<file path="src/rtl/pc_fetch_ctrl.sv">
// pc_fetch_ctrl: chooses the next program counter value each cycle and decides
// when the PC register loads it. Inputs are the hazard unit, ID jump decode,
// EX branch resolution, traps and the instruction-memory ready handshake.
// It also drives the IF/ID and ID/EX squash signals and saves the trap return PC.
//
// state | meaning
// BOOT  | after reset: load RESET_VECTOR once, then wait BOOT_CYCLES cycles in total
// RUN   | normal fetch: sequential PC, or a redirect taken in the same cycle
// REDIR | a redirect arrived while a fetch was in flight; hold it until imem_ready
module pc_fetch_ctrl #(
  parameter logic [31:0] RESET_VECTOR = 32'h0000_0000,
  parameter logic [31:0] TRAP_VECTOR  = 32'h0000_0080,
  parameter int          BOOT_CYCLES  = 2
) (
  input  logic        clk,
  input  logic        rst,
  input  logic [31:0] pc,
  input  logic        imem_ready,
  input  logic        stall,
  input  logic        jump,
  input  logic [31:0] jump_target,
  input  logic        branch_taken,
  input  logic [31:0] branch_target,
  input  logic        trap,
  input  logic [31:0] trap_pc,
  output logic [31:0] npc,
  output logic        pc_we,
  output logic        if_id_flush,
  output logic        id_ex_flush,
  output logic        fetch_valid,
  output logic [31:0] epc,
  output logic [1:0]  state
);

  localparam int CW = (BOOT_CYCLES > 1) ? $clog2(BOOT_CYCLES) : 1;
  localparam logic [CW-1:0] BOOT_LAST = CW'(BOOT_CYCLES - 1);
  localparam logic [31:0]   ALIGN     = 32'hFFFF_FFFC;

  typedef enum logic [1:0] {
    BOOT  = 2'd0,
    RUN   = 2'd1,
    REDIR = 2'd2
  } state_t;

  state_t        state_q, state_d;
  logic [CW-1:0] boot_cnt, boot_cnt_d;
  logic [31:0]   redir_tgt, redir_tgt_d;
  logic [31:0]   epc_d;
  logic [31:0]   sel_tgt;
  logic          redirect;
  logic          full_flush;

  assign state = state_q;

  // Select the RUN-state redirect target by priority trap > branch > unstalled jump.
  always_comb begin
    sel_tgt    = (pc + 32'd4) & ALIGN;
    redirect   = 1'b0;
    full_flush = 1'b0;
    if (trap) begin
      sel_tgt    = TRAP_VECTOR & ALIGN;
      redirect   = 1'b1;
      full_flush = 1'b1;
    end else if (branch_taken) begin
      sel_tgt    = branch_target & ALIGN;
      redirect   = 1'b1;
      full_flush = 1'b1;
    end else if (jump && !stall) begin
      sel_tgt    = jump_target & ALIGN;
      redirect   = 1'b1;
    end
  end

  // Zero-latency outputs and next-state values from the current state and inputs.
  always_comb begin
    npc         = RESET_VECTOR & ALIGN;
    pc_we       = 1'b0;
    if_id_flush = 1'b0;
    id_ex_flush = 1'b0;
    fetch_valid = 1'b0;
    state_d     = state_q;
    boot_cnt_d  = boot_cnt;
    redir_tgt_d = redir_tgt;
    epc_d       = epc;
    if (rst) begin
      if_id_flush = 1'b1;
      id_ex_flush = 1'b1;
    end else begin
      case (state_q)
        RUN: begin
          npc = sel_tgt;
          if (trap) epc_d = trap_pc;
          if (redirect) begin
            pc_we       = imem_ready;
            if_id_flush = 1'b1;
            id_ex_flush = full_flush;
            if (!imem_ready) begin
              redir_tgt_d = sel_tgt;
              state_d     = REDIR;
            end
          end else begin
            pc_we       = imem_ready & ~stall;
            fetch_valid = imem_ready & ~stall;
          end
        end
        REDIR: begin
          // The in-flight fetch is being discarded, so only traps and imem_ready matter here.
          npc   = trap ? (TRAP_VECTOR & ALIGN) : redir_tgt;
          pc_we = imem_ready;
          if (trap) begin
            epc_d       = trap_pc;
            redir_tgt_d = TRAP_VECTOR & ALIGN;
            id_ex_flush = 1'b1;
          end
          if_id_flush = imem_ready | trap;
          if (imem_ready) state_d = RUN;
        end
        default: begin
          // BOOT, and recovery from the unused encoding.
          if_id_flush = 1'b1;
          id_ex_flush = 1'b1;
          if (state_q != BOOT) begin
            state_d    = BOOT;
            boot_cnt_d = '0;
          end else begin
            pc_we      = (boot_cnt == '0);
            boot_cnt_d = boot_cnt + CW'(1);
            if (boot_cnt == BOOT_LAST) state_d = RUN;
          end
        end
      endcase
    end
  end

  // State, boot counter, pending redirect target and EPC registers.
  always_ff @(posedge clk) begin
    if (rst) begin
      state_q   <= BOOT;
      boot_cnt  <= '0;
      redir_tgt <= '0;
      epc       <= '0;
    end else begin
      state_q   <= state_d;
      boot_cnt  <= boot_cnt_d;
      redir_tgt <= redir_tgt_d;
      epc       <= epc_d;
    end
  end

endmodule

</file>
<file path="config.mk">
export PLATFORM = asap7
export DESIGN_NAME = pc_fetch_ctrl
export DESIGN_NICKNAME = d
export VERILOG_FILES = /design/src/rtl/pc_fetch_ctrl.sv
export SDC_FILE = /design/constraint.sdc
export NUM_CORES = 1
export LEC_CHECK = 0
export ABC_AREA = 1
export BUFFER_PORTS_ARGS = -buffer_cell BUFx3_ASAP7_75t_R
export CAP_MARGIN = 30
export CORE_MARGIN = 1
export CORE_UTILIZATION = 37
export CORNER = BC
export CTS_CLUSTER_DIAMETER = 50
export CTS_CLUSTER_SIZE = 25
export DETAILED_ROUTE_END_ITERATION = 8
export SETUP_SLACK_MARGIN = 40.0
export SLEW_MARGIN = 25
export SYNTH_ARGS = -nofsm -noshare
export SYNTH_HDL_FRONTEND = slang
export SYNTH_SLANG_ARGS = --single-unit
</file>
<file path="constraint.sdc">
# times in ps, capacitances in fF
create_clock -name clk -period 410 [get_ports clk]
set_input_delay 20.5 -clock clk [delete_from_list [all_inputs] [get_ports clk]]
set_output_delay 20.5 -clock clk [all_outputs]
set_load 2 [all_outputs]
</file>
# Word-level counts from Yosys, hierarchy flattened
# Cells that the tools add are included.
[totals] out_inout_bits=70 ff_bits=67 in_bits=135
[classes] n_reduce_logical=9 bitwise=4 muxes=35 n_addsub=2 n_eq_ne=5
[op_table] cell="$mux 32" count=7
[op_table] cell="$pmux 32 s2" count=2
[op_table] cell="$add 32x3->32 const B" count=1
[op_table] cell="$mux 1" count=17
[op_table] cell="$mux 2" count=5
[op_table] cell="$ne 2x2->1 const B" count=3
[op_table] cell="$pmux 1 s2" count=3
[op_table] cell="$pmux 2 s2" count=1
[op_table] cell="$reduce_and 4->1" count=1
[op_table] cell="$reduce_bool 2->1" count=2
[op_table] cell="$reduce_bool 4->1" count=1
[op_table] cell="$reduce_and 3->1" count=1
[op_table] cell="$eq 2x1->1 const B" count=1
[op_table] cell="$eq 2x2->1 const B" count=1
[op_table] cell="$not 1->1" count=2
[op_table] cell="$reduce_and 2->1" count=1
[op_table] cell="$reduce_or 2->1" count=1
[op_table] cell="$add 1x1->1 const B" count=1
[op_table] cell="$and 1x1->1" count=1
[op_table] cell="$logic_and 1x1->1" count=1
[op_table] cell="$logic_not 1->1" count=1
[op_table] cell="$or 1x1->1" count=1

# Longest topological paths before layout
[logic_depth] ltp_word=8 depth_mapped=10 ltp_nobuf=10

# Worst setup path before layout
# No wires, ideal clock.
[synth_timing] kind="register to register" start="reg state_q[0], in the netlist state[0]" end="reg redir_tgt[3]" period_less_slack_ps=196.5 arrival_ps=181.4 slack_ps=213.5 t_required_ps=395.0 path_stages_with_launch=9 path_cell_list="DFFHQNx1 INVx2 NOR2x1 INVx2 AO21x1 NOR2x1 BUFx2 OA21x2 OA21x2"
[synth_via] elab_chain_len=3 word_cells_on_any_way=7 cone_classes="4 x eq/ne; 1 x mux; 2 x reduce/logical"
[synth_rtl] element="start, declared" line="45" source="state_t state_q, state_d;"
[synth_rtl] element="start signal, assigned" line="143" source="state_q <= state_d;"
[synth_rtl] element="$eq 2x1->1 or $eq 2x2->1 (tied branches)" line="89" source="case (state_q)"
[synth_rtl] element="$ne 2x2->1 (no line) or $reduce_bool 2->1 (tied branches)"
[synth_rtl] element="$reduce_and 3->1 (no line)"
[synth_rtl] element="end signal, assigned" line="145" source="redir_tgt <= redir_tgt_d;"
[synth_rtl] element="end, declared" line="47" source="logic [31:0] redir_tgt, redir_tgt_d;"
# Parallel ways exist; a longest one is shown, timed or not.
# A chain may end at the register's enable or synchronous reset.

# Final worst setup path
[layout_timing] start="reg state_q[0], in the netlist state[0]" end="out npc[7]"
[layout_via] elab_chain_len=3 word_cells_on_any_way=4 cone_classes="2 x eq/ne; 2 x mux"
[layout_rtl] element="$eq 2x2->1 or $eq 2x1->1 (tied branches)" line="89"
[layout_rtl] element="$pmux 32 s2 (*)" line="89"
[layout_rtl] element="$mux 32 (*)" line="85" source="if (rst) begin"
[layout_rtl] element="end, declared" line="26" source="output logic [31:0] npc,"
# Every way passes the cells marked *; elsewhere a longest branch is shown, timed or not.

==> impl_metrics.csv <==
group,metric,value,unit
sta,fin_tns_setup,0,ps
global_route,grt_busiest_layer,"M2",
worst_setup_path,endpoint,"npc[7]",
worst_setup_path,crit_chain,"INVx2 > NOR2x1 > INVx2 > BUFx3 > AO21x1 > AOI21x1 > BUFx3",
die,core,223,sq um
worst_setup_path,setup.worst_path.start,"state[0]",
die,num_io_pins,205,
synth,ys_seq_area_share,23.3,%
sta,rsz0062_at_grt,"no",
sta,fmax,3020,MHz
global_route,first_global_vias,6858,
worst_setup_path,crit_family,"buffers and inverters",
worst_setup_path,crit_arrival,311,ps
die,die_area,291,sq um
cts,clock_sinks,67,
global_route,grt_pass1_wl,3570,um
drt,wl_m3,1060,um
worst_setup_path,endpoint_kind,"output port",
drt,wire_per_inst,2.21,um
drt,drcViolationCount,0,
global_route,use_m4,2.92,%
cts,cts_buffers,9,
worst_setup_path,cpPeakStageDelay,56,ps
synth,synth_cell_types,31,
worst_setup_path,worst_ep_required_time,390,ps
sta,fin_crit,331,ps
final_layout,layout.nets,1080,
place,gp_congestion,0.542,
worst_setup_path,start_kind,"register",
cts,clockBufferDepth,2,
die,std_cell_rows,55,
min_path,hold_path.class,"in2reg",
global_route,grt_max_degree,40,
drt,num_vias,7317,
cts,clk_pin_slew,19,ps
synth,async_flop_share,0,%
drt,viasPerCell,6.90,
global_route,m3_usage,18.5,%
sta,slew_violations,0,
drt,drtPass1Iterations,4,
drt,wl_m2,947,um
min_path,holdPathStages,4,
worst_setup_path,cp_num_cells,7,
sta,finalSetupViolCount,0,
worst_setup_path,slowest_stage,"DFFHQNx1",
sta,tightest_slew,145,ps
global_route,use_m2,23.7,%
place,portBuffers,198,
synth,synth_warnings,1,
final_layout,areaGrowthSynthToFinish,26.8,%
final_layout,drive_above_1_share,41.5,%
sta,final.period_utilization,80.8,%
cts,cts_tree,"built",
cts,clk_latency,47,ps
drt,finalWirelength,2340,um
flow_run,drv_cap,0,
sta,skew,2.46,ps
power_and_ir_drop,p_leak,0.0687,uW
place,dp_hpwl,1760,um
synth,synth_flop_cell,"DFFHQNx1",
worst_setup_path,cp_max_fo,33,
drt,wl_m4,260,um
power_and_ir_drop,power_frac_seq,32.8,%
worst_setup_path,rrSetupSlack,118,ps
synth,avgSynthCellArea,0.113,sq um
synth,synthesis.nets,877,
die,start_util,37.6,%
drt,antenna_left,0,
global_route,overflow,0,
power_and_ir_drop,comb_power_share,52.8,%
cts,ctsHtreeMaxLevel,3,
power_and_ir_drop,power.density,14000,nW/um^2
worst_setup_path,crit_type,"reg2out",
die,die_y,17.1,um
final_layout,diodes,0,
worst_setup_path,timing.rr.end,"epc[20]",
cts,post-cts-setup-buffers,0,
sta,finalHoldViolCount,0,
die,die_width,17.1,um
cts,clock-root-buffer,"BUFx4",
synth,syn_inst,742,
power_and_ir_drop,p_switching,571,uW
power_and_ir_drop,switching_share,38.5,%
worst_setup_path,reg2reg_depth,7,
drt,first_iter_violations,79,
worst_setup_path,reg2reg_from,"state[0]",
worst_setup_path,crit_buf_inv,4,
power_and_ir_drop,intPower,913,uW
synth,synth_seq_cells,67,
power_and_ir_drop,total_power,1480,uW
outcome,status,"finished clean",
global_route,gr-usage-all-layers,9.75,%
power_and_ir_drop,vdd_drop_max,0.00496,V
sta,maxSlewHeadroom,54.8,%
synth,syn_area,83.8,sq um
power_and_ir_drop,clkPwrFrac,14.4,%
-- Yosys cell counts (all sizes together) (7+ instances only) --
cell / instances / area (sq um)
OA211: 38 / 4.43
NOR2: 50 / 4.67
AO21: 46 / 4.02
DFFHQN: 67 / 19.5
XOR2: 13 / 2.13
AOI21: 77 / 8.98
OAI21: 67 / 7.81
AND2: 37 / 3.24
AND3: 38 / 3.32
NAND2: 106 / 9.51
NAND3: 7 / 1.12
OR4: 30 / 3.06
INV: 72 / 3.27
BUF: 53 / 4.13
OA21: 26 / 2.65
-- worst min-delay path by stage --
stage                 startpoint       endpoint  slack, ps
2_1_floorplan         trap_pc[0]         epc[0]         32
3_3_place_gp          trap_pc[0]         epc[0]         42
3_5_place_dp          trap_pc[0]         epc[0]         42
4_1_cts        branch_target[14]  redir_tgt[14]        0.3
5_1_grt              trap_pc[30]        epc[30]       0.03
6_report       branch_target[14]  redir_tgt[14]          1
-- area by class of cell --
cell class	count	area [sq um]
fillers	1231	117
clock buffers	14	1.90
repair buffers	245	21.3
inverters	72	3.27
multi-input cells	550	56.9
flip-flops and latches	67	19.5
clock inverters	2	0.146
well taps	110	3.21
-- worst min-delay path, delay by kind of cell --
kind | cells | cell delay [ps]
AND/OR/NAND/NOR | 1 | 14
AO/OA/AOI/OAI | 2 | 18
buffers and inverters | 1 | 10
-- state kept, by name, summed over array words and instances (netlist names) --
signal / flops
boot_cnt: 1
epc: 32
state: 2
redir_tgt: 32
-- metal layers --
layer  part of all wire (%)  vias up
M1                        -     2915
M2                       40     3848
M3                       45      465
M4                       11       89
M5                      3.3        0
M6                        0        0
M7                        0        -
-- power by group through the flow --
stage | Sequential (uW) | Clock, uW | Combinational [uW]
after global placement | 496 | 0 | 772
after CTS | 486 | 217 | 785
after global routing | 491 | 223 | 819
after floorplan | 493 | 0 | 625
final | 486 | 214 | 783
after detailed placement | 497 | 0 | 775
-- logic make-up (layout without fill, tap and decap cells) --
group	Yosys count	in the layout	share of synthesized area, %
DFF	67	67	23.3
and+or+nand+nor	274	274	30.5
xor gates and xnor gates	17	17	3.34
buffers and inverters	125	333	8.82
AOI/OAI and AO/OA	259	259	34.1
-- repair_timing --
| action | 4_1_cts | 5_1_grt |
|---|---|---|
| hold buffers | 32 | 3 |
| hold endpoints to repair | 32 | 3 |
| endpoints found under the setup margin | 0 | 0 |
| resized for setup | 0 | 0 |
-- placed cells by master, fill, tap and decap left out --
cell type,instances
NAND2x1,102
NAND3x1,7
BUFx4f,2
AO22x1,3
AO221x1,1
BUFx16f,1
BUFx2,36
NAND2x2,4
AO32x1,1
INVx3,4
BUFx12,1
AO21x2,1
XNOR2x1,2
OA211x2,38
AND4x1,1
NOR3x1,1
NOR2x1,45
XOR2x2,10
BUFx24,1
AO21x1,45
XOR2x1,3
AND2x2,37
BUFx4,9
OR2x2,4
BUFx6f,3
OA21x2,26
AND3x1,38
INVx1,66
OR4x1,30
XNOR2x2,2
DFFHQNx1,67
AOI21x1,77
OAI21x1,67
INVx2,4
NOR2x2,5
BUFx3,206
-- through the flow --
step	std cells	hold slack, ps	util (%)	area, sq um	worst slack (ps)
after global routing	1060	0.0271	47.7	106	65.2
after floorplan	742	31.6	-	83.8	214
final	1060	1.38	47.7	106	78.7
after global placement	1006	42.1	45.3	101	119
after detailed placement	1009	42.2	45.6	102	120
after CTS	1057	0.326	47.6	106	77.3
Note: power is estimated with default switching activity, not from simulation.
